[src/rtl/mst_data_chk_mc.sv]
// Multi-channel incrementing-pattern checker with per-channel sticky error and saturating count.
// Optional first-mismatch capture ports are enabled by defining MST_DATA_CHK_CAPTURE_EN.
module mst_data_chk_mc #(
   parameter int DW  = 16,
   parameter int NCH = 4,
   parameter int CIW = 2,
   parameter int CW  = 8
) (
   input  logic              clk,
   input  logic              rst_n,
   input  logic              erdis,
   input  logic              clr,
   input  logic              resync,
   input  logic              vld,
   input  logic [CIW-1:0]    ch_id,
   input  logic [DW-1:0]     rdata,
   output logic [NCH-1:0]    seq_err,
   output logic              any_err,
   output logic [NCH*CW-1:0] err_cnt
`ifdef MST_DATA_CHK_CAPTURE_EN
   ,
   output logic              cap_vld,
   output logic [CIW-1:0]    cap_ch,
   output logic [DW-1:0]     cap_exp,
   output logic [DW-1:0]     cap_got
`endif
);

   typedef enum logic {CHK, HALT} ch_state_e;

   ch_state_e         state_q [NCH];
   ch_state_e         state_d [NCH];
   logic [DW-1:0]     exp_q   [NCH];
   logic [DW-1:0]     exp_d   [NCH];
   logic [CW-1:0]     cnt_q   [NCH];
   logic [CW-1:0]     cnt_d   [NCH];
   logic [NCH-1:0]    err_q;
   logic [NCH-1:0]    err_d;

`ifdef MST_DATA_CHK_CAPTURE_EN
   logic              cap_vld_q, cap_vld_d;
   logic [CIW-1:0]    cap_ch_q,  cap_ch_d;
   logic [DW-1:0]     cap_exp_q, cap_exp_d;
   logic [DW-1:0]     cap_got_q, cap_got_d;
`endif

   // NOTE: every next-state signal takes its hold value first, so no path leaves it unassigned (no latch).
   always_comb begin
      state_d = state_q;
      exp_d   = exp_q;
      cnt_d   = cnt_q;
      err_d   = err_q;
`ifdef MST_DATA_CHK_CAPTURE_EN
      cap_vld_d = cap_vld_q;
      cap_ch_d  = cap_ch_q;
      cap_exp_d = cap_exp_q;
      cap_got_d = cap_got_q;
`endif
      if (clr) begin
         for (int n = 0; n < NCH; n++) begin
            state_d[n] = CHK;
            exp_d[n]   = '0;
            cnt_d[n]   = '0;
         end
         err_d = '0;
`ifdef MST_DATA_CHK_CAPTURE_EN
         cap_vld_d = 1'b0;
         cap_ch_d  = '0;
         cap_exp_d = '0;
         cap_got_d = '0;
`endif
      end else if (vld && !erdis) begin
         // Ids at or above NCH match no channel, so such beats fall through untouched.
         for (int n = 0; n < NCH; n++) begin
            if (ch_id == CIW'(n) && state_q[n] == CHK) begin
               if (rdata == exp_q[n]) begin
                  exp_d[n] = exp_q[n] + 1'b1;
               end else begin
                  err_d[n] = 1'b1;
                  if (cnt_q[n] != '1) cnt_d[n] = cnt_q[n] + 1'b1;
                  if (resync) exp_d[n]   = rdata + 1'b1;
                  else        state_d[n] = HALT;
`ifdef MST_DATA_CHK_CAPTURE_EN
                  if (!cap_vld_q) begin
                     cap_vld_d = 1'b1;
                     cap_ch_d  = CIW'(n);
                     cap_exp_d = exp_q[n];
                     cap_got_d = rdata;
                  end
`endif
               end
            end
         end
      end
   end

   // NOTE: the per-channel arrays are small register files and must be reset, since the outputs depend on them directly.
   always_ff @(posedge clk or negedge rst_n) begin
      if (!rst_n) begin
         for (int n = 0; n < NCH; n++) begin
            state_q[n] <= CHK;
            exp_q[n]   <= '0;
            cnt_q[n]   <= '0;
         end
         err_q <= '0;
`ifdef MST_DATA_CHK_CAPTURE_EN
         cap_vld_q <= 1'b0;
         cap_ch_q  <= '0;
         cap_exp_q <= '0;
         cap_got_q <= '0;
`endif
      end else begin
         // NOTE: non-blocking assignment keeps every register sampling pre-edge values.
         state_q <= state_d;
         exp_q   <= exp_d;
         cnt_q   <= cnt_d;
         err_q   <= err_d;
`ifdef MST_DATA_CHK_CAPTURE_EN
         cap_vld_q <= cap_vld_d;
         cap_ch_q  <= cap_ch_d;
         cap_exp_q <= cap_exp_d;
         cap_got_q <= cap_got_d;
`endif
      end
   end

   assign seq_err = err_q & {NCH{~erdis}};
   assign any_err = |seq_err;

   always_comb begin
      for (int n = 0; n < NCH; n++) err_cnt[n*CW +: CW] = cnt_q[n];
   end

`ifdef MST_DATA_CHK_CAPTURE_EN
   assign cap_vld = cap_vld_q;
   assign cap_ch  = cap_ch_q;
   assign cap_exp = cap_exp_q;
   assign cap_got = cap_got_q;
`endif

endmodule

[config.mk]
export PLATFORM = asap7
export DESIGN_NAME = mst_data_chk_mc
export DESIGN_NICKNAME = d
export VERILOG_FILES = /design/src/rtl/mst_data_chk_mc.sv
export SDC_FILE = /design/constraint.sdc
export NUM_CORES = 1
export LEC_CHECK = 0
export ABC_AREA = 0
export BUFFER_PORTS_ARGS = -buffer_cell BUFx2_ASAP7_75t_R
export CORE_MARGIN = 1.5
export CORE_UTILIZATION = 61
export CORNER = BC
export DETAILED_ROUTE_END_ITERATION = 12
export HOLD_SLACK_MARGIN = 2.0
export MAX_ROUTING_LAYER = M5
export PLACE_DENSITY = 0.83
export SYNTH_ARGS = -nofsm -noshare
export SYNTH_HDL_FRONTEND = slang
export SYNTH_SLANG_ARGS = --single-unit
[constraint.sdc]
# times in ps, capacitances in fF
create_clock -name clk -period 360 [get_ports clk]
set_clock_uncertainty 10 [all_clocks]
set_input_delay 90 -clock clk [delete_from_list [all_inputs] [get_ports clk]]
set_output_delay 90 -clock clk [all_outputs]
set_load 0.5 [all_outputs]
==> results.json, run 1 <==
{
  "outcome": "finished clean",
  "start_util_pct": 62.93,
  "arrival_ps": 300,
  "fin_cells": 943,
  "routabilityCongestion": 0.6134,
  "syn_area_um2": 103.5,
  "reg2reg_setup_slack_ps": 98,
  "cp_slowest_stage_delay_ps": 39,
  "max_cap_violations": 0,
  "dp_cells": 928,
  "nets": 869,
  "port_buffers": 60,
  "layout-drive-gt1-share_pct": 25.68,
  "startpoint_type": "input port",
  "final_util_pct": 68.84,
  "critical_path_class": "input port to register",
  "cts_max_path_buffers": 2,
  "grt_pass1_wl_um": 3530,
  "postPlaceCellArea_um2": 111.4,
  "postSynth.asyncResetShare_pct": 100.0,
  "finalSetupViolations": 0,
  "hold-path-endpoint": "exp_q[43]$_DFFE_PN0P_",
  "cts_setup_buffers": 0,
  "min_from": "exp_q[43]$_DFFE_PN0P_",
  "numCtsBuffers": 9,
  "ioPinCount": 61,
  "fmax_mhz": 3630,
  "synth_seq_cells": 104,
  "slew_headroom_pct": 47.23,
  "track_usage_pct": 13.64,
  "dp_hpwl_um": 1660,
  "syn_inst": 717,
  "die_area_um2": 256.8,
  "drt_iter0_markers": 235,
  "wl_um": 2256,
  "root_buffer": "BUFx4",
  "wl_per_cell_um": 2.392,
  "rsz0062_at_grt": "no",
  "crit_fanout": 16,
  "synth.avg_cell_area_um2": 0.1443,
  "area.growth.synth_to_final_pct": 9.397,
  "detail-route-antenna-nets": 0,
  "avgViaCountPerCell": 8.032,
  "clk_latency_ps": 51,
  "end_kind": "register",
  "worstReg2RegStart": "exp_q[51]$_DFFE_PN0P_",
  "htree_levels": 3,
  "firstDrtPassIters": 4,
  "fin_ws_ps": 84.48,
  "drc": 0,
  "min_path_type": "register to register",
  "r2r_end": "exp_q[56]$_DFFE_PN0P_",
  "fin_setup_tns_ps": 0,
  "synth_seq_area_share_pct": 38.10,
  "ctsHoldBuffers": 0,
  "n_antenna_cell": 0,
  "first_global_vias": 6767,
  "design_area_um2": 113.2,
  "fp.dieH_um": 16.03,
  "yosys_most_used_dff": "DFFASRHQNx1",
  "fin_crit_ps": 275.5,
  "grt-ovfl-total": 0,
  "worstMarginPinSlew_ps": 168.9,
  "leakage_nw": 57.21,
  "grt_max_degree": 76,
  "final_cell_mix": "104 x DFFASRHQNx1, 104 x TIEHIx1, 71 x INVx1",
  "synth_cell_types": 37,
  "period_share_pct": 76.53,
  "peakVddDrop_uv": 2707,
  "dr_total_vias": 7574,
  "cts_tree": "built",
  "place_ws_ps": 37.14,
  "clock-sinks": 104,
  "path_delay_family": "simple AND/OR/NAND/NOR gates",
  "yosys_warnings": 1,
  "cellPowerDensity_nw_per_um2": 6077,
  "crit_required_ps": 385,
  "rr_worst_depth": 6,
  "fin_hold_ws_ps": 30.39,
  "hold_violations": 0,
  "fp.dieW_um": 16.03,
  "slowest_stage": "NAND2x1",
  "slew_violations": 0,
  "finalPower_uw": 688.0,
  "critPathBufInv": 1,
  "holdPathStages": 1,
  "num_rows": 47,
  "cts_resized": 0,
  "cts.clk_slew.worst_paths_ps": 22,
  "core_area_um2": 164.5,
  "crit_chain": "BUFx2, XOR2x2, AND4x1, AND5x1, NAND2x1, AND2x4, OAI22x1"
}
==> kinds of logic after synthesis <==
family / share of synthesized area (%)
AO/OA/AOI/OAI: 16.96
XOR/XNOR: 12.20
buffers and inverters: 7.946
flip-flops: 38.10
other: 0.04227
AND/OR/NAND/NOR: 24.75
==> worst max-delay path by stage <==
stage          cells past startpoint  slack (ps)      from                    end
4_1_cts                            7          89  rdata[7]  exp_q[47]$_DFFE_PN0P_
3_5_place_dp                       7          37  rdata[7]  exp_q[47]$_DFFE_PN0P_
3_3_place_gp                       7          39  rdata[0]  exp_q[29]$_DFFE_PN0P_
6_report                           7          84  rdata[0]  exp_q[27]$_DFFE_PN0P_
2_1_floorplan                      9          69  rdata[2]  exp_q[47]$_DFFE_PN0P_
5_1_grt                            7          82  rdata[7]  exp_q[47]$_DFFE_PN0P_
==> power by group <==
part | leakage, nW | total, mW | switching, mW | internal, mW
logic | 45.2 | 0.159 | 0.0943 | 0.0646
clock network | 1.49 | 0.263 | 0.148 | 0.116
registers | 10.5 | 0.266 | 0.00879 | 0.257
total | 57.2 | 0.688 | 0.251 | 0.437
==> routing by layer <==
layer | GRT usage [%] | up-vias | wire, um
M6 | - | 0 | 0
M2 | 24.00 | 4153 | 714
M5 | 3.521 | 0 | 90
M3 | 21.46 | 681 | 1149
M4 | 2.049 | 67 | 302
M7 | - | - | 0
M1 | - | 2673 | -
==> final cells by class <==
class,instances,area (um2)
Tap cell,94,2.741
Fill cell,835,51.25
Clock buffer,12,1.560
Multi-Input combinational cell,481,55.80
Tie cell,104,4.549
Clock inverter,3,0.2624
Timing Repair Buffer,74,5.774
Sequential cell,104,39.42
Inverter,71,3.106
==> worst register-to-register path: stages, from the launching register on <==
cell         delay [ps]
DFFASRHQNx1          54
XNOR2x1              20
OR4x1                27
OR5x1                42
OAI21x1              41
NAND2x2              31
AO32x1               33
==> state kept, by name (all words and copies together), names as in the netlist <==
signal	count
exp_q	64
state_q	4
err_cnt	32
err_q	4
==> Yosys cell counts, drive strengths merged (6+ instances only) <==
cell       number  area (um2)
XNOR2          27       4.447
AO32           17       1.983
OAI22          22       3.208
AND4           19       1.939
OR2            12       1.050
OR3            55       4.811
DFFASRHQN     104       39.42
OR5            11       1.283
AO221           6      0.8748
NAND2          26       2.391
AND3           30       2.624
OR4            26       2.654
NOR3            9       1.443
OAI21          13       1.516
OA211          12       1.400
XOR2           51       8.179
AOI211          7       1.225
NOR2           29       2.537
AND2           20       1.983
AND5           19       2.741
INV            71       3.106
AOI21          22       2.566
BUF            60       5.118
AO21           38       3.339
(Power assumes the default switching activity.)
==> run 2: changes to the inputs <==
--- a/config.mk
+++ b/config.mk
@@ -8,12 +8,12 @@
 export ABC_AREA = 0
 export BUFFER_PORTS_ARGS = -buffer_cell BUFx2_ASAP7_75t_R
 export CORE_MARGIN = 1.5
-export CORE_UTILIZATION = 61
+export CORE_UTILIZATION = 55
 export CORNER = BC
 export DETAILED_ROUTE_END_ITERATION = 12
 export HOLD_SLACK_MARGIN = 2.0
 export MAX_ROUTING_LAYER = M5
-export PLACE_DENSITY = 0.83
+export PLACE_DENSITY = 0.79
 export SYNTH_ARGS = -nofsm -noshare
 export SYNTH_HDL_FRONTEND = slang
 export SYNTH_SLANG_ARGS = --single-unit
==> constraint.sdc (replaced) <==
# times in ps, capacitances in fF
create_clock -name clk -period 220 [get_ports clk]
set_clock_uncertainty 10 [all_clocks]
set_input_delay 55 -clock clk [delete_from_list [all_inputs] [get_ports clk]]
set_output_delay 55 -clock clk [all_outputs]
set_load 0.5 [all_outputs]
==> results.json, run 2 (synthesis results as in run 1) <==
{
  "routed.top_layer": "M5",
  "min_path_type": "input port to async pin",
  "outcome": "complete, but fails checks",
  "seq_power_share_pct": 36.9,
  "peakVddDrop_uv": 4456,
  "num_rows": 50,
  "top_register": "exp_q",
  "p_sw_share_pct": 36.48,
  "fp.dieH_um": 16.72,
  "final_util_pct": 69.54,
  "cts_max_path_buffers": 2,
  "core_area_um2": 184.4,
  "wl_m4_um": 276,
  "cellPowerDensity_nw_per_um2": 9156,
  "worstMarginPinSlew_ps": 81.85,
  "wl_um": 2473,
  "avgViaCountPerCell": 7.532,
  "hold_violations": 0,
  "design_area_um2": 128.3,
  "dp_hpwl_um": 1897,
  "detail-route-antenna-nets": 0,
  "finalPower_mw": 1.174,
  "grt-ovfl-total": 0,
  "grt_max_degree": 42,
  "fin_setup_tns_ps": -257.1,
  "m2_length_um": 805,
  "drt_iter0_markers": 227,
  "firstDrtPassIters": 4,
  "drc": 0,
  "startpoint_type": "register",
  "fin_crit_ps": 231.6,
  "finalSetupViolations": 44,
  "rsz0062_at_grt": "yes",
  "numCtsBuffers": 9,
  "clockPowerShare_pct": 36.3,
  "grt_pass1_wl_um": 3869,
  "slew_violations": 0,
  "fp.dieW_um": 16.72,
  "crit_required_ps": 247,
  "clock-sinks": 104,
  "critical_path_class": "register to register",
  "first_global_vias": 7541,
  "root_buffer": "BUFx4",
  "clk_latency_ps": 51,
  "layout-drive-gt1-share_pct": 37.68,
  "wl_m3_um": 1312,
  "arrival_ps": 258,
  "track_usage_pct": 13.82,
  "fillers": 891,
  "htree_levels": 3,
  "pwr-share-comb_pct": 26.8,
  "crit_fanout": 5,
  "start_util_pct": 56.11,
  "dr_total_vias": 8150,
  "largest_register_ffs": 64,
  "fmax_mhz": 4318,
  "wl_per_cell_um": 2.286,
  "final_common_cell": "BUFx3",
  "violations": "negative setup slack",
  "switchingPower_uw": 428.4,
  "final_cell_mix": "109 x BUFx3, 104 x DFFASRHQNx1, 104 x TIEHIx1",
  "fin_hold_ws_ps": 5.855,
  "cell_internal_pwr_uw": 745.9,
  "ioPinCount": 61,
  "die_area_um2": 279.5,
  "fin_ws_ps": -11.58,
  "max_cap_violations": 0,
  "port_buffers": 60,
  "leakage_nw": 75.10,
  "end_kind": "register",
  "area.growth.synth_to_final_pct": 23.94,
  "n_antenna_cell": 0,
  "routabilityCongestion": 0.6523,
  "cts_tree": "built",
  "postPlaceCellArea_um2": 122.8,
  "period_share_pct": 105.3,
  "nets": 1001,
  "slew_headroom_pct": 74.42,
  "cts.clk_slew.worst_paths_ps": 23
}
==> run 2: power groups by stage <==
stage / clock network (mW) / logic (mW) / registers, mW
5_1_grt: 0.446 / 0.325 / 0.435
3_3_place_gp: 0 / 0.297 / 0.448
3_5_place_dp: 0 / 0.300 / 0.448
2_1_floorplan: 0 / 0.236 / 0.446
4_1_cts: 0.425 / 0.308 / 0.434
6_report: 0.426 / 0.314 / 0.434
==> run 2: final timing paths <==
check | startpoint | endpoint | slack [ps] | depth (start not counted)
min | rst_n | err_cnt[30]$_DFFE_PN0P_ | 6 | 2
max | exp_q[54]$_DFFE_PN0P_ | exp_q[51]$_DFFE_PN0P_ | -12 | 7
min in group clk | clr | exp_q[4]$_DFFE_PN0P_ | 25 | 3
max in group asynchronous | rst_n | err_cnt[2]$_DFFE_PN0P_ | 130 | 3
min reg2reg | exp_q[11]$_DFFE_PN0P_ | exp_q[11]$_DFFE_PN0P_ | 31 | 1
max reg2reg | exp_q[54]$_DFFE_PN0P_ | exp_q[51]$_DFFE_PN0P_ | -12 | 7
==> run 2: cell type report <==
| class | instances | area (um2) | area share, % |
|---|---|---|---|
| Multi-Input combinational cell | 485 | 57.77 | 45.04 |
| Sequential cell | 104 | 39.42 | 30.74 |
| Inverter | 71 | 3.106 | 2.421 |
| Tap cell | 100 | 2.916 | 2.274 |
| Timing Repair Buffer | 202 | 18.69 | 14.57 |
| Tie cell | 104 | 4.549 | 3.547 |
| Clock inverter | 4 | 0.3062 | 0.2387 |
| Clock buffer | 12 | 1.502 | 1.171 |
==> run 2: through the flow <==
step | std cells | setup WS [ps]
floorplan | 820 | -26.79
global placement | 1038 | -35.91
detailed placement | 1038 | -37.04
CTS | 1071 | -8.203
global route | 1082 | -14.99
finish | 1082 | -11.58
==> run 2: what timing repair did <==
action / in CTS / in global routing
hold buffers: 1 / 0
pin swaps: 27 / 38
setup endpoints to repair: 80 / 75
endpoints found under the hold margin: 9 / 0
gates resized for setup: 14 / 17
setup buffers: 11 / 11
cloned: 5 / 0
==> run 2: layer usage <==
layer | vias up | global-route usage [%]
M1 | 2942 | -
M2 | 4549 | 24.02
M3 | 601 | 22.67
M4 | 58 | 1.682
M5 | 0 | 3.075
M6 | 0 | -
M7 | - | -
==> run 2: worst max-delay path, cell delays in order, from the launching register on <==
cell and delay, ps:
DFFASRHQNx1 51, XNOR2x1 18, OR4x1 26, OR5x1 38, BUFx6f 18, NOR2x2 12, OR4x1 13, AND5x1 30
==> run 3: changes to the inputs <==
--- a/config.mk
+++ b/config.mk
@@ -7,6 +7,7 @@
 export LEC_CHECK = 0
 export ABC_AREA = 0
 export BUFFER_PORTS_ARGS = -buffer_cell BUFx2_ASAP7_75t_R
+export CORE_ASPECT_RATIO = 1.75
 export CORE_MARGIN = 1.5
 export CORE_UTILIZATION = 55
 export CORNER = BC
==> results.json, run 3 (synthesis results as in run 1) <==
{
  "clk_latency_ps": 53,
  "arrival_ps": 265,
  "period_share_pct": 107.1,
  "clock-sinks": 104,
  "finalSetupViolations": 54,
  "avgViaCountPerCell": 7.418,
  "track_usage_pct": 14.60,
  "root_buffer": "BUFx4",
  "port_buffers": 60,
  "drc": 0,
  "leakage_nw": 74.76,
  "slew_violations": 0,
  "fillers": 877,
  "dp_cells": 1076,
  "cts_max_path_buffers": 2,
  "grt_pass1_wl_um": 4068,
  "nets": 1007,
  "place_ws_ps": -40.68,
  "critical_path_class": "register to register",
  "wl_um": 2645,
  "htree_levels": 3,
  "outcome": "complete, but fails checks",
  "final_cell_mix": "121 x BUFx3, 104 x DFFASRHQNx1, 104 x TIEHIx1",
  "die_area_um2": 282.7,
  "fin_crit_ps": 235.7,
  "max_cap_violations": 0,
  "detail-route-antenna-nets": 0,
  "fin_cells": 1120,
  "firstDrtPassIters": 4,
  "wl_per_cell_um": 2.362,
  "cts.clk_slew.worst_paths_ps": 26,
  "crit_fanout": 7,
  "slew_headroom_pct": 73.04,
  "grt_max_degree": 32,
  "min_path_type": "input port to async pin",
  "start_util_pct": 56.31,
  "layout-drive-gt1-share_pct": 38.06,
  "end_kind": "register",
  "hold_violations": 0,
  "largest_register_ffs": 64,
  "dr_total_vias": 8308,
  "first_global_vias": 7753,
  "fp.dieH_um": 21.15,
  "drt_iter0_markers": 259,
  "crit_required_ps": 249,
  "numCtsBuffers": 9,
  "top_register": "exp_q",
  "routabilityCongestion": 0.6523,
  "violations": "negative setup slack",
  "worstMarginPinSlew_ps": 86.28,
  "grt-ovfl-total": 0,
  "n_antenna_cell": 0,
  "cts_tree": "built",
  "num_rows": 66,
  "peakVddDrop_uv": 5631,
  "area.growth.synth_to_final_pct": 25.20,
  "fin_hold_ws_ps": 10.61,
  "dp_hpwl_um": 2063,
  "rsz0062_at_grt": "yes",
  "ioPinCount": 61,
  "fmax_mhz": 4243,
  "fp.dieW_um": 13.37,
  "fin_ws_ps": -15.69,
  "final_common_cell": "BUFx3",
  "startpoint_type": "register",
  "cellPowerDensity_nw_per_um2": 8918,
  "final_util_pct": 70.50,
  "core_area_um2": 183.8
}
run 3: cell types whose count changed in the layout (fill, tap and decap cells not counted), sizes merged:
cell,delta
AND2,-1
CKINVDC,+2
BUF,+5
run 3: layer usage:
metal  up-vias  wire length [um]  track usage, %
M2        4674               780           21.18
M4          92               215           2.109
M5           0               131           4.571
M6           0                 0               -
M1        2956                 -               -
M3         586              1518           26.07
M7           -                 0               -
run 3: worst paths after layout:
kind / start / end / slack [ps] / depth (start not counted)
worst max-delay path: exp_q[56]$_DFFE_PN0P_ / err_cnt[1]$_DFFE_PN0P_ / -16 / 8
worst min-delay path: rst_n / err_cnt[7]$_DFFE_PN0P_ / 11 / 2
max in group asynchronous: rst_n / exp_q[47]$_DFFE_PN0P_ / 124 / 3
worst max register to register: exp_q[56]$_DFFE_PN0P_ / err_cnt[1]$_DFFE_PN0P_ / -16 / 8
worst min register to register: exp_q[30]$_DFFE_PN0P_ / exp_q[30]$_DFFE_PN0P_ / 31 / 1
min in group clk: clr / exp_q[2]$_DFFE_PN0P_ / 19 / 3
run 3: power by group:
group          leakage, nW  switching [mW]  internal [mW]
Clock                 1.23           0.274          0.129
Sequential            10.5          0.0137          0.421
Combinational         63.0           0.173          0.146
Total                 74.8           0.460          0.695
run 3: worst max-delay path: stages, from the launching register on:
cell         delay, ps
DFFASRHQNx1         52
XNOR2x1             19
OR4x1               26
OR5x1               35
BUFx3               20
NOR2x2               9
BUFx6f              15
BUFx6f              15
OA211x2             19
run 3: per-stage QoR:
step	total power [mW]	setup TNS [ps]	area, um2
6_report	1.156	-316.5	129.6
4_1_cts	1.148	-203.0	128.3
5_1_grt	1.186	-565.6	129.6
3_3_place_gp	0.7470	-2898	124.1
2_1_floorplan	0.6823	-615.9	111.3
3_5_place_dp	0.7512	-3143	124.1
run 3: repair_timing:
item | in CTS | in global routing
pin swaps | 51 | 38
hold buffers | 1 | 0
endpoints found under the setup margin | 73 | 85
hold endpoints to repair | 6 | 0
cloned | 4 | 0
resized for setup | 11 | 10
setup buffers | 14 | 9
run 3: layout make-up:
class / instances / area [um2] / share of cell area, %
clock inverter: 6 / 1.050 / 0.8102
clock buffer: 10 / 0.9914 / 0.7652
inverter: 71 / 3.106 / 2.397
tap: 132 / 3.849 / 2.971
tie: 104 / 4.549 / 3.511
timing repair buffer: 209 / 18.97 / 14.64
multi-input combinational: 484 / 57.63 / 44.48
sequential: 104 / 39.42 / 30.43
